File: config.mk
export PLATFORM = ihp-sg13g2
export DESIGN_NAME = conv_parallel_sequencer
export DESIGN_NICKNAME = d
export VERILOG_FILES = /design/src/rtl/conv_parallel_sequencer.sv
export SDC_FILE = /design/constraint.sdc
export NUM_CORES = 1
export LEC_CHECK = 0
export CORE_ASPECT_RATIO = 0.5
export CORE_MARGIN = 35
export CORE_UTILIZATION = 30
export CTS_CLUSTER_SIZE = 8
export DETAILED_ROUTE_END_ITERATION = 8
export DONT_BUFFER_PORTS = 1
export GPL_ROUTABILITY_DRIVEN = 0
export GPL_TIMING_DRIVEN = 0
export SYNTH_ARGS = -nofsm -noshare
export SYNTH_HDL_FRONTEND = slang
export SYNTH_SLANG_ARGS = --single-unit
File: constraint.sdc
create_clock -name clk -period 2.27 [get_ports clk]
set_input_delay 0.454 -clock clk [delete_from_list [all_inputs] [get_ports clk]]
set_output_delay 0.454 -clock clk [all_outputs]
set_load 0.005 [all_outputs]
File: src/rtl/conv_parallel_sequencer.sv
// Column sequencer for one convolution unit. It walks every parallel segment of
// a row and emits one input-column position per valid/ready beat. Each beat
// carries the segment index, an output-enable flag (the column completes a
// stride-aligned conv output) and a last flag. Segment count, pitch, length,
// kernel and stride are loaded per layer on cfg_start.
//
// Handshake: a beat transfers on a cycle where pos_valid & pos_ready are both
// high at the rising clock edge. pos_valid is raised without waiting for
// pos_ready, and while pos_valid is high and pos_ready is low every pos_*
// output is held stable.
module conv_parallel_sequencer #(
  parameter int COL_MAX = 32,
  parameter int KER_MAX = 7,
  parameter int PAR_MAX = 6,
  parameter int STR_MAX = 4,
  localparam int CW = $clog2(COL_MAX),
  localparam int NW = $clog2(PAR_MAX + 1),
  localparam int SW = $clog2(PAR_MAX),
  localparam int KW = $clog2(KER_MAX + 1),
  localparam int TW = $clog2(STR_MAX + 1)
) (
  input  logic          clk,
  input  logic          rst_n,
  input  logic          cfg_start,
  input  logic [NW-1:0] cfg_seg_num,
  input  logic [CW-1:0] cfg_pitch,
  input  logic [CW:0]   cfg_len,
  input  logic [KW-1:0] cfg_ker,
  input  logic [TW-1:0] cfg_stride,
  input  logic          abort,
  output logic          pos_valid,
  input  logic          pos_ready,
  output logic [CW-1:0] pos_col,
  output logic [SW-1:0] pos_seg,
  output logic          pos_out_en,
  output logic          pos_last,
  output logic          busy,
  output logic          done,
  output logic [1:0]    fsm_state
);

  typedef enum logic [1:0] {
    IDLE = 2'd0,
    LOAD = 2'd1,
    RUN  = 2'd2,
    DONE = 2'd3
  } state_t;

  state_t state_q, state_d;

  // Configuration captured when a start is accepted in IDLE.
  logic [NW-1:0] n_q;
  logic [CW-1:0] pitch_q;
  logic [CW:0]   len_q;
  logic [KW-1:0] ker_q;
  logic [TW-1:0] stride_q;

  // Derived in LOAD: stride-1 (stride 0 acts as 1) and the last column
  // index r that still leaves a full kernel window inside the segment.
  logic [TW-1:0] s_m1_q;
  logic          oe_ok_q;
  logic [CW:0]   oe_lim_q;

  // Walk position: segment index, segment start, absolute column, column
  // index within the segment and the stride phase down-counter.
  logic [SW-1:0] seg_q;
  logic [CW-1:0] start_q;
  logic [CW-1:0] col_q;
  logic [CW-1:0] r_q;
  logic [TW-1:0] scnt_q;

  logic [TW-1:0] s_m1_w;
  logic [CW:0]   col_inc;
  logic [CW:0]   r_inc;
  logic [CW:0]   next_start;
  logic [NW:0]   seg_inc;
  logic          same_seg;
  logic          next_seg;
  logic          is_last;
  logic          fire;
  logic          run;

  assign s_m1_w     = (stride_q == '0) ? '0 : stride_q - TW'(1);
  assign col_inc    = {1'b0, col_q} + (CW+1)'(1);
  assign r_inc      = {1'b0, r_q} + (CW+1)'(1);
  assign next_start = {1'b0, start_q} + {1'b0, pitch_q};
  assign seg_inc    = (NW+1)'(seg_q) + (NW+1)'(1);

  // Another column of this segment exists if the segment is not exhausted
  // and the column stays inside the row. Segment starts never decrease, so
  // once the next start falls past the row every later segment does too.
  assign same_seg = (r_inc < len_q) && (col_inc < (CW+1)'(COL_MAX));
  assign next_seg = (seg_inc < (NW+1)'(n_q)) && (next_start < (CW+1)'(COL_MAX));
  assign is_last  = !same_seg && !next_seg;

  assign run  = (state_q == RUN);
  assign fire = run && pos_ready;

  // State register.
  always_ff @(posedge clk or negedge rst_n) begin
    if (!rst_n) state_q <= IDLE;
    else        state_q <= state_d;
  end

  // Next-state logic; abort overrides every transition including a start.
  always_comb begin
    state_d = state_q;
    case (state_q)
      IDLE: if (cfg_start) state_d = LOAD;
      LOAD: begin
        if (n_q == '0 || len_q == '0) state_d = DONE;
        else                          state_d = RUN;
      end
      RUN:  if (fire && is_last) state_d = DONE;
      DONE: state_d = IDLE;
      default: state_d = IDLE;
    endcase
    if (abort) state_d = IDLE;
  end

  // Config capture, per-layer precompute and the column walk.
  always_ff @(posedge clk or negedge rst_n) begin
    if (!rst_n) begin
      n_q      <= '0;
      pitch_q  <= '0;
      len_q    <= '0;
      ker_q    <= '0;
      stride_q <= '0;
      s_m1_q   <= '0;
      oe_ok_q  <= 1'b0;
      oe_lim_q <= '0;
      seg_q    <= '0;
      start_q  <= '0;
      col_q    <= '0;
      r_q      <= '0;
      scnt_q   <= '0;
    end else if (abort) begin
      seg_q   <= '0;
      start_q <= '0;
      col_q   <= '0;
      r_q     <= '0;
      scnt_q  <= '0;
    end else begin
      case (state_q)
        IDLE: begin
          if (cfg_start) begin
            n_q      <= cfg_seg_num;
            pitch_q  <= cfg_pitch;
            len_q    <= cfg_len;
            ker_q    <= cfg_ker;
            stride_q <= cfg_stride;
          end
        end
        LOAD: begin
          s_m1_q   <= s_m1_w;
          oe_ok_q  <= (len_q >= (CW+1)'(ker_q));
          oe_lim_q <= len_q - (CW+1)'(ker_q);
          seg_q    <= '0;
          start_q  <= '0;
          col_q    <= '0;
          r_q      <= '0;
          scnt_q   <= s_m1_w;
        end
        RUN: begin
          if (fire && !is_last) begin
            if (same_seg) begin
              col_q  <= col_inc[CW-1:0];
              r_q    <= r_inc[CW-1:0];
              scnt_q <= (scnt_q == '0) ? s_m1_q : scnt_q - TW'(1);
            end else begin
              seg_q   <= seg_inc[SW-1:0];
              start_q <= next_start[CW-1:0];
              col_q   <= next_start[CW-1:0];
              r_q     <= '0;
              scnt_q  <= s_m1_q;
            end
          end
        end
        default: ;
      endcase
    end
  end

  // Beat outputs come straight from the walk registers, which only move on
  // a transfer, so they stay put while the consumer stalls. A column index
  // is stride-aligned when the phase counter sits at its reload value.
  assign pos_valid  = run;
  assign pos_col    = run ? col_q : '0;
  assign pos_seg    = run ? seg_q : '0;
  assign pos_out_en = run && oe_ok_q && ((CW+1)'(r_q) <= oe_lim_q) && (scnt_q == s_m1_q);
  assign pos_last   = run && is_last;
  assign busy       = (state_q == LOAD) || run;
  assign done       = (state_q == DONE);
  assign fsm_state  = state_q;

endmodule

==> key figures, run 1 <==
Outcome
  – Status: complete, no violations

Worst setup path
  – CP endpoint kind: output port
  – Worst path arrival time: 1.67 ns
  – CP required: 1.82 ns
  – Reg2Reg Setup Slack: 0.28 ns
  – Setup Crit Path Kind: register to output port
  – Startpoint types: register
  – Max FO, Critical Path: 8

Detailed routing
  – Via Count: 2626
  – DRT Pass-1 Iters: 4
  – Post-route antenna net violation count: 0
  – Vias per cell: 6.63
  – DRC viols: 0
  – Detailed Route Iter0 Violations: 190
  – WL/cell: 30.1 um
  – Final wirelength: 11900 um

Final layout
  – Area Overhead vs Synth: 6.39%
  – Share of layout cells above drive strength 1: 7.83%
  – Nets@finish: 420
  – Leading cell type in the layout, fill and taps excluded: dfrbpq_1
  – Antenna fix cells: 0
  – Commonest cells after routing, fill and taps aside: dfrbpq_1, o21ai_1, nor2_1

Power
  – Net switching power: 0.658 mW
  – Total design power: 2.78 mW
  – Pleak: 808 nW
  – Max IR drop VDD: 0.0100 V
  – PwrDens: 446 nW/um^2
  – Sw frac: 23.6%
  – Sequential share of power: 61.0%
  – Combinational share of power: 20.0%
  – P_int: 2.13 mW
  – Clk pwr share: 18.9%

Floorplan
  – TAP cells: 0
  – Die height: 169 um
  – Placement row count: 25
  – Die Span X: 268 um
  – Initial Utilization: 31.4%
  – DIE AREA: 45300 um^2
  – CORE AREA: 18700 um^2
  – Top Ports: 40

GRT
  – First-pass GRT wire length: 18300 um
  – Initial antenna violation count: 0
  – GRT Util Overall: 3.47%
  – Vias in the first global route: 2728
  – Largest net degree at the start of global routing: 54
  – Gr ovfl total: 0

Timing
  – Max-fanout violation count: 0
  – # setup viols final: 0
  – Relative slew margins: 87.3%
  – Worst slew pin tran: 0.318 ns
  – Fmax: 471 MHz
  – Slew Viols, Final: 0
  – Fin. Hold Viols: 0
  – Clock Skew: 0.00389 ns
  – Setup WS post-layout: 0.145 ns
  – RSZ-0062 raised after global routing: no
  – Tmin final: 2.12 ns
  – Setup TNS: 0 ns
  – Post-route clock period utilization: 93.6%

Logic synthesis
  – Synth Cell Area: 5880 um^2
  – Post-synthesis cell type count: 32
  – Synth Register Bits: 53
  – YS warnings: 1
  – Post-Syn Area per Cell: 16.1 um^2
  – Synth Net Count: 390
  – Syn Inst Count: 365
  – Register area share after synthesis: 44.2%

Clock tree
  – Clock buffer depth: 2
  – Clk sinks: 53
  – CTS tree: done
  – Root Buffer: buf_8
  – Total CTS buffers: 9
  – Worst-skew pair later-pin latency: 0.18 ns
  – Register clock-pin slew on the reported worst setup and hold paths: 0.03 ns
  – H-tree depth: 3

Place
  – Pre-CTS setup slack: 0.152 ns
  – Number of port buffers: 0
  – Detail Placement HPWL: 9270 um

Job
  – Max-cap viol count: 0

Min path
  – Worst hold path class: register to register
## path summary, 6_finish.rpt
path,startpoint,to,depth (start not counted)
worst max-delay path,r_q[3],pos_last,11
worst min-delay path,oe_lim_q[5],oe_lim_q[5],2
worst max register to register,r_q[3],start_q[4],13
worst min register to register,oe_lim_q[5],oe_lim_q[5],2
max in group asynchronous,rst_n,pitch_q[1],0
min in group asynchronous,rst_n,oe_lim_q[2],0
## metrics by stage
step	area, um^2	hold WS, ns	instances	util (%)
2_1_floorplan	5880	0.262	365	-
3_3_place_gp	5880	0.273	365	31.4
3_5_place_dp	5990	0.277	381	32.1
6_report	6250	0.282	396	33.4
4_1_cts	6220	0.285	393	33.3
5_1_grt	6250	0.312	396	33.4
## critical path, stage by stage (launching register included)
cell and delay [ns]:
dfrbpq_1 0.19, buf_8 0.08, buf_2 0.11, and4_1 0.19, a21oi_1 0.07, o21ai_1 0.10
a22oi_1 0.14, o21ai_1 0.12, buf_2 0.11, buf_2 0.09, buf_2 0.14, and3_1 0.16
## registers in the layout, summed over array words and instances (netlist names)
name / flops
s_m1_q: 3
seg_q: 3
col_q: 5
r_q: 5
n_q: 3
oe_ok_q: 1
oe_lim_q: 6
pitch_q: 5
scnt_q: 3
fsm_state: 2
ker_q: 3
start_q: 5
stride_q: 3
len_q: 6
## power groups by stage
stage               Sequential (mW)  Clock (mW)  Combinational [mW]
global placement               1.71           0               0.533
CTS                            1.70       0.539               0.556
global route                   1.72       0.571               0.625
detailed placement             1.71           0               0.554
finish                         1.70       0.527               0.558
floorplan                      1.66           0               0.455
## kinds of logic after synthesis
group	share of synthesized area (%)
AOI/OAI and AO/OA	17.8
xor gates and xnor gates	4.45
buffers and inverters	6.52
DFF	44.2
muxes	7.72
and+or+nand+nor	19.4
## synth_stat cells
cell,number,share of area (%)
nand3b_1,4,0.86
a21oi_1,21,3.2
nand2_1,23,2.8
nand4_1,5,0.93
a221oi_1,5,1.2
nor3_1,13,2.0
o21ai_1,50,7.7
nor2_2,1,0.19
buf_2,2,0.31
nor2b_1,6,0.93
a22oi_1,10,1.8
nor2_1,27,3.3
buf_1,7,0.86
nor3_2,1,0.28
xor2_1,8,2.0
or2_1,6,0.93
inv_1,22,2.0
a21o_1,16,3.5
nor4_2,2,0.74
nand3_1,9,1.4
nand2b_2,1,0.25
xnor2_1,10,2.5
and2_1,10,1.5
and3_1,2,0.43
buf_4,2,0.49
nand2b_1,12,1.9
and4_1,2,0.49
buf_8,7,2.8
dfrbpq_1,53,44
nor4_1,2,0.37
mux2_1,25,7.7
a21oi_2,1,0.25
## per-layer routing
| metal | track usage (%) | vias to the layer above | routed length, um | share of wire, % |
|---|---|---|---|---|
| Metal5 | 0 | - | 19 | 0.16 |
| Metal4 | 0.113 | 4 | 337 | 2.8 |
| Metal3 | 5.26 | 54 | 4770 | 40 |
| Metal2 | 8.91 | 1185 | 6770 | 57 |
| Metal1 | - | 1383 | - | - |
## cell type report
class | instances | area, um^2
multi-input combinational | 272 | 2900
clock buffer | 9 | 212
buffer | 18 | 263
timing repair buffer | 19 | 147
inverter | 22 | 120
clock inverter | 3 | 16.3
fill | 1213 | 12400
sequential | 53 | 2600
## timing repair
item	in CTS	in global routing
setup buffers	0	3
pin swaps	0	1
hold endpoints to repair	0	0
setup endpoints to repair	1	1
hold buffers	0	0
gates resized for setup	1	4
Power figures use the tool's default switching activity.
==> run 2: changes to the inputs <==
- PLACE_DENSITY: unset -> 0.5
==> key figures, run 2 (synthesis gave the netlist of run 1 again) <==
Clock tree
  – CTS tree: done
  – Register clock-pin slew on the reported worst setup and hold paths: 0.03 ns (about the same)
  – Clock buffer depth: 2 (unchanged)
  – Worst-skew pair later-pin latency: 0.18 ns (about the same)
  – H-tree depth: 3 (unchanged)
  – Clk sinks: 53 (unchanged)
  – Hold buffer count at cts: 0 (unchanged)
  – Total CTS buffers: 9 (unchanged)
  – Root Buffer: buf_8

Detailed routing
  – DRC viols: 0 (unchanged)
  – WL/cell: 32.2 um (+7.1%)
  – Final wirelength: 12700 um (+7.1%)
  – Via Count: 2640 (+0.53%)
  – DRT Pass-1 Iters: 4 (unchanged)
  – Vias per cell: 6.67 (+0.53%)
  – Detailed Route Iter0 Violations: 99 (-48%)
  – Post-route antenna net violation count: 0 (unchanged)

Final layout
  – Area Overhead vs Synth: 6.76%
  – Commonest cells after routing, fill and taps aside: dfrbpq_1, o21ai_1, nor2_1
  – Antenna fix cells: 0 (unchanged)
  – Register area: 2600 um^2 (unchanged)
  – Leading cell type in the layout, fill and taps excluded: dfrbpq_1
  – Fill cells: 1215 (+0.16%)
  – Nets@finish: 420 (unchanged)
  – Share of layout cells above drive strength 1: 8.08% (+0.25 points)
  – Area of the multi-input gates: 2900 um^2 (unchanged)
  – Final cell count without fillers: 396 (unchanged)
  – Post-layout util: 33.6% (+0.12 points)
  – Top Registers: len_q: 6 flops, oe_lim_q: 6 flops
  – Final instance area: 6270 um^2 (+0.35%)

Timing
  – Tmin final: 2.17 ns (+0.0409 ns)
  – Setup WS post-layout: 0.104 ns (-0.0409 ns)
  – Setup TNS: 0 ns (unchanged)
  – Fin. Hold Viols: 0 (unchanged)
  – Post-route clock period utilization: 95.4% (+1.8 points)
  – Fmax: 462 MHz (-1.9%)
  – Max-fanout violation count: 0 (unchanged)
  – Clock Skew: 0.00295 ns (-0.000938 ns)
  – Hold_ws: 0.281 ns (-0.00107 ns)
  – RSZ-0062 raised after global routing: no
  – Slew Viols, Final: 0 (unchanged)
  – Worst slew pin tran: 0.318 ns (+0.000668 ns)
  – # setup viols final: 0 (unchanged)
  – Relative slew margins: 87.3% (about the same)

GRT
  – Largest net degree at the start of global routing: 54 (unchanged)
  – Initial antenna violation count: 0 (unchanged)
  – Vias in the first global route: 2684 (-1.6%)
  – First-pass GRT wire length: 19200 um (+4.6%)
  – Gr ovfl total: 0 (unchanged)
  – GRT Util Overall: 3.72% (+0.25 points)

Floorplan
  – TAP cells: 0 (unchanged)
  – Die height: 169 um (unchanged)
  – Top Ports: 40 (unchanged)
  – DIE AREA: 45300 um^2 (unchanged)
  – Die Span X: 268 um (unchanged)
  – Initial Utilization: 31.4% (unchanged)
  – Placement row count: 25 (unchanged)
  – CORE AREA: 18700 um^2 (unchanged)

Worst setup path
  – CP endpoint kind: output port
  – CP required: 1.82 ns (about the same)
  – Setup Crit Path Kind: register to output port
  – Max FO, Critical Path: 8 (unchanged)
  – Startpoint types: register
  – Worst path arrival time: 1.71 ns (+0.04 ns)

Power
  – Pleak: 808 nW (about the same)
  – Max IR drop VDD: 0.00287 V (-71%)
  – PwrDens: 446 nW/um^2 (+0.17%)
  – Total design power: 2.80 mW (+0.52%)

Job
  – Max-cap viol count: 0 (unchanged)

Min path
  – Worst hold path class: register to register

Place
  – Placed inst area: 5990 um^2 (unchanged)
  – Pre-CTS setup slack: 0.0938 ns (-0.0580 ns)
  – Detail Placement HPWL: 9690 um (+4.6%)
  – Number of port buffers: 0 (unchanged)
  – Dpl cells: 381 (unchanged)

Outcome
  – Status: complete, no violations
==> run 2: cell types whose count changed in the layout (fill, tap and decap cells not counted) <==
cell / change
buf_4: +4
and3_1: -1
buf_2: -4
and3_2: +1
==> run 2: final timing paths <==
kind	startpoint	endpoint	slack [ns]	cells past startpoint
worst max-delay path	r_q[2]	pos_last	0.10	11
worst min-delay path	oe_lim_q[2]	oe_lim_q[2]	0.28	2
worst max register to register	r_q[2]	scnt_q[2]	0.20	13
worst min register to register	oe_lim_q[2]	oe_lim_q[2]	0.28	2
max in group asynchronous	rst_n	pitch_q[1]	1.85	0
min in group asynchronous	rst_n	oe_lim_q[3]	0.38	0
==> run 2: power by group <==
part	internal, mW	total, mW	switching [mW]
combinational	0.284	0.567	0.283
sequential	1.55	1.69	0.144
clock	0.296	0.541	0.244
==> run 2: cell type report <==
class	instances	share of cell area [%]
buffer	18	4.19
clock buffer	9	3.38
clock inverter	3	0.260
inverter	22	1.91
multi-input combinational	272	46.2
sequential	53	41.4
timing repair buffer	19	2.69
==> run 2: critical path: stages (launching register included) <==
cell and delay, ns:
dfrbpq_1 0.19, buf_8 0.08, buf_2 0.11, and4_1 0.18, a21oi_1 0.07, o21ai_1 0.10, a22oi_1 0.15, o21ai_1 0.13
buf_2 0.13, buf_2 0.10, buf_4 0.12, and3_2 0.17
==> run 2: what timing repair did <==
item                                    in CTS  in global routing
cloned                                       0                  0
resized for setup                            5                  5
endpoints found under the setup margin       1                  6
pin swaps                                    1                  2
setup buffers                                1                  2
==> run 2: metal layers <==
layer   share of wire [%]  wire [um]  up-vias  track usage, %
Metal1                  -          -     1380               -
Metal5                  0          0        -               0
Metal4                1.9        240        0               0
Metal2                 56       7140     1223            9.40
Metal3                 42       5370       37            5.86
==> run 3: changes to the inputs <==
- ABC_AREA: unset -> 1
==> key figures, run 3 <==
Outcome
  – Status: complete, no violations

Clock tree
  – Clock buffer depth: 2 (unchanged)
  – H-tree depth: 3 (unchanged)
  – Root Buffer: buf_8
  – Clk sinks: 53 (unchanged)
  – CTS tree: done
  – Total CTS buffers: 9 (unchanged)
  – Register clock-pin slew on the reported worst setup and hold paths: 0.03 ns (about the same)
  – Worst-skew pair later-pin latency: 0.18 ns (about the same)
  – Hold buffer count at cts: 0 (unchanged)

Timing
  – Slew Viols, Final: 0 (unchanged)
  – Hold_ws: 0.294 ns (+0.0132 ns)
  – Relative slew margins: 87.0% (-0.26 points)
  – Max-fanout violation count: 0 (unchanged)
  – Setup TNS: 0 ns (unchanged)
  – Fin. Hold Viols: 0 (unchanged)
  – Setup WS post-layout: 0.347 ns (+0.243 ns)
  – Tmin final: 1.92 ns (-0.243 ns)
  – # setup viols final: 0 (unchanged)
  – Worst slew pin tran: 0.325 ns (+0.00655 ns)
  – Post-route clock period utilization: 84.7% (-11 points)
  – Fmax: 520 MHz (+13%)
  – RSZ-0062 raised after global routing: no
  – Clock Skew: 0.00530 ns (+0.00235 ns)

GRT
  – First-pass GRT wire length: 18200 um (-4.9%)
  – Gr ovfl total: 0 (unchanged)
  – Vias in the first global route: 2713 (+1.1%)
  – Initial antenna violation count: 0 (unchanged)
  – Largest net degree at the start of global routing: 54 (unchanged)
  – GRT Util Overall: 3.70% (-0.020 points)

Min path
  – Hold path cells: 2 (unchanged)
  – Worst Hold Path EP: col_q[2]
  – Hold Path Origin: col_q[2]
  – Worst hold path class: register to register

Power
  – Sw frac: 25.9% (+1.9 points)
  – Max IR drop VDD: 0.00670 V (+130%)
  – Net switching power: 0.762 mW (+14%)
  – Clk pwr share: 18.3% (-1.0 points)
  – Pleak: 748 nW (-7.4%)
  – PwrDens: 497 nW/um^2 (+11%)
  – Sequential share of power: 59.4% (-1.0 points)
  – P_int: 2.18 mW (+2.4%)
  – Combinational share of power: 22.2% (+1.9 points)

Worst setup path
  – CP delay by family, top: buffers and inverters
  – Max FO, Critical Path: 8 (unchanged)
  – Setup Crit Path Kind: register to register
  – CP endpoint kind: register
  – Buf+Inv Stages, Crit Path: 7 (+2)
  – CP max-delay cell: dfrbpq_1
  – Startpoint types: register
  – CP required: 2.34 ns (+0.52 ns)
  – Largest stage delay, worst path: 0.28 ns (+0.09 ns)
  – Reg2Reg Setup Slack: 0.35 ns (+0.15 ns)
  – Worst path arrival time: 1.99 ns (+0.28 ns)
  – Crit path cell chain: inv_1 > nor2_2 > inv_1 > nor2_2 > inv_1 > buf_1 > nor2_2 > inv_2 > buf_8 > buf_1 > nand2_1 > nand3_1 > nand2_1
  – Worst-case reg-to-reg path depth: 13 (unchanged)
  – RR Startpoint: fsm_state[1]
  – Reg2reg end: col_q[4]

Logic synthesis
  – Register area share after synthesis: 46.2% (+2.0 points)
  – Most common library cells after synthesis: nand2_1, dfrbpq_1, inv_1
  – Most frequent cell after synthesis: nand2_1
  – Top cells by area, synth: dfrbpq_1, nand2_1, nor2_1
  – Post-synthesis cell type count: 25 (-22%)
  – Leading register cell type out of synthesis: dfrbpq_1
  – Largest area contributor in the netlist: dfrbpq_1
  – Post-Syn Area per Cell: 14.0 um^2 (-13%)
  – Syn Inst Count: 401 (+9.9%)
  – Synth top area share: 46.2% (+2.0 points)
  – Synth Cell Area: 5620 um^2 (-4.4%)
  – Synth Register Bits: 53 (unchanged)
  – Synth Net Count: 426 (+9.2%)
  – YS warnings: 1 (unchanged)

Detailed routing
  – Post-route antenna net violation count: 0 (unchanged)
  – WL/cell: 28.8 um (-11%)
  – Wire length on Metal4: 62 um (-74%)
  – DRT Pass-1 Iters: 4 (unchanged)
  – Detailed Route Iter0 Violations: 101 (+2.0%)
  – Via Count: 2533 (-4.1%)
  – Vias per cell: 5.99 (-10%)
  – DRC viols: 0 (unchanged)
  – Metal3 wire len: 5650 um (+5.3%)
  – Wire length on Metal2: 6470 um (-9.3%)
  – Final wirelength: 12200 um (-4.4%)

Final layout
  – Leading cell type in the layout, fill and taps excluded: nand2_1
  – Commonest cells after routing, fill and taps aside: nand2_1, dfrbpq_1, inv_1
  – Top Registers: len_q: 6 flops, oe_lim_q: 6 flops
  – Post-layout util: 33.7% (+0.17 points)
  – Area Overhead vs Synth: 5.43%
  – Final instance area: 5920 um^2 (-5.6%)
  – Antenna fix cells: 0 (unchanged)
  – Area of the multi-input gates: 2610 um^2 (-10%)
  – Register area: 2600 um^2 (unchanged)
  – Fill cells: 1175 (-3.3%)
  – Nets@finish: 447 (+6.4%)
  – Share of layout cells above drive strength 1: 8.04% (-0.043 points)

Floorplan
  – Initial Utilization: 32.0% (+0.56 points)
  – Placement row count: 24 (-4.0%)
  – DIE AREA: 43900 um^2 (-2.9%)
  – Die Span X: 263 um (-1.6%)
  – Top Ports: 40 (unchanged)
  – CORE AREA: 17500 um^2 (-6.1%)
  – Die height: 167 um (-1.3%)
  – TAP cells: 0 (unchanged)

Place
  – Pre-CTS setup slack: 0.147 ns (+0.0533 ns)
  – Detail Placement HPWL: 9610 um (-0.86%)
  – Number of port buffers: 0 (unchanged)
  – Placed inst area: 5690 um^2 (-5.1%)

Job
  – Max-cap viol count: 0 (unchanged)
==> run 3: cell count changes after synthesis, moves of 6 or more <==
cell and delta:
nand2_2 +11, and2_1 -10, mux2_1 -17, nor2_1 +19, a21o_1 -15, nand2b_1 -9
o21ai_1 -29, nand3_1 +10, inv_1 +27, or2_1 -6, nor2_2 +6, a21oi_1 +15
nand2_1 +66
==> run 3: timing repair <==
action / CTS / global route
endpoints found under the setup margin: 0 / 3
endpoints found under the hold margin: 0 / 0
resized for setup: 0 / 1
setup buffers: 0 / 0
==> run 3: per-stage QoR <==
step           cells  total power [mW]
2_1_floorplan    401              2.23
3_3_place_gp     401              2.40
3_5_place_dp     411              2.42
4_1_cts          423              2.96
5_1_grt          423              3.10
6_report         423              2.94
==> run 3: cell families after synthesis <==
group           Yosys count  share of synthesized area (%)
mux                       8                           2.58
simple gates            200                           29.2
xor+xnor                 12                           3.10
flops                    53                           46.2
compound gates           68                           11.4
buf+inv                  60                           7.40
==> run 3: how the worst max path moves through the flow <==
stage,from,slack [ns],cells past startpoint,to
6_report,fsm_state[1],0.35,13,col_q[4]
5_1_grt,fsm_state[1],0.09,13,col_q[4]
4_1_cts,fsm_state[1],0.14,13,col_q[4]
3_5_place_dp,fsm_state[1],0.15,13,col_q[4]
3_3_place_gp,fsm_state[1],0.36,11,col_q[0]
2_1_floorplan,r_q[1],0.87,10,pos_last
==> run 3: layout make-up <==
type,instances,area share [%]
inverters,51,4.81
plain buffers,9,2.21
flip-flops and latches,53,43.9
multi-input cells,288,44.0
clock inverters,3,0.276
clock buffers,9,3.59
repair buffers,10,1.23
==> run 3: layer usage <==
layer | global-route usage (%) | part of all wire, % | vias to the layer above
Metal5 | 0 | 0 | -
Metal4 | 0 | 0.51 | 0
Metal3 | 6.43 | 46 | 14
Metal2 | 8.56 | 53 | 1143
Metal1 | - | - | 1376
==> run 3: tightest hold or removal path, cell delays in order, from the launching register on <==
cell and delay [ns]:
dfrbpq_1 0.18, nand2_2 0.04, nand2_1 0.04
==> run 3: power by group through the flow <==
stage / clock, mW / combinational (mW) / sequential (mW)
after floorplan: 0 / 0.511 / 1.72
after global placement: 0 / 0.637 / 1.76
after detailed placement: 0 / 0.657 / 1.76
after CTS: 0.552 / 0.660 / 1.75
after global routing: 0.583 / 0.749 / 1.77
final: 0.538 / 0.654 / 1.75
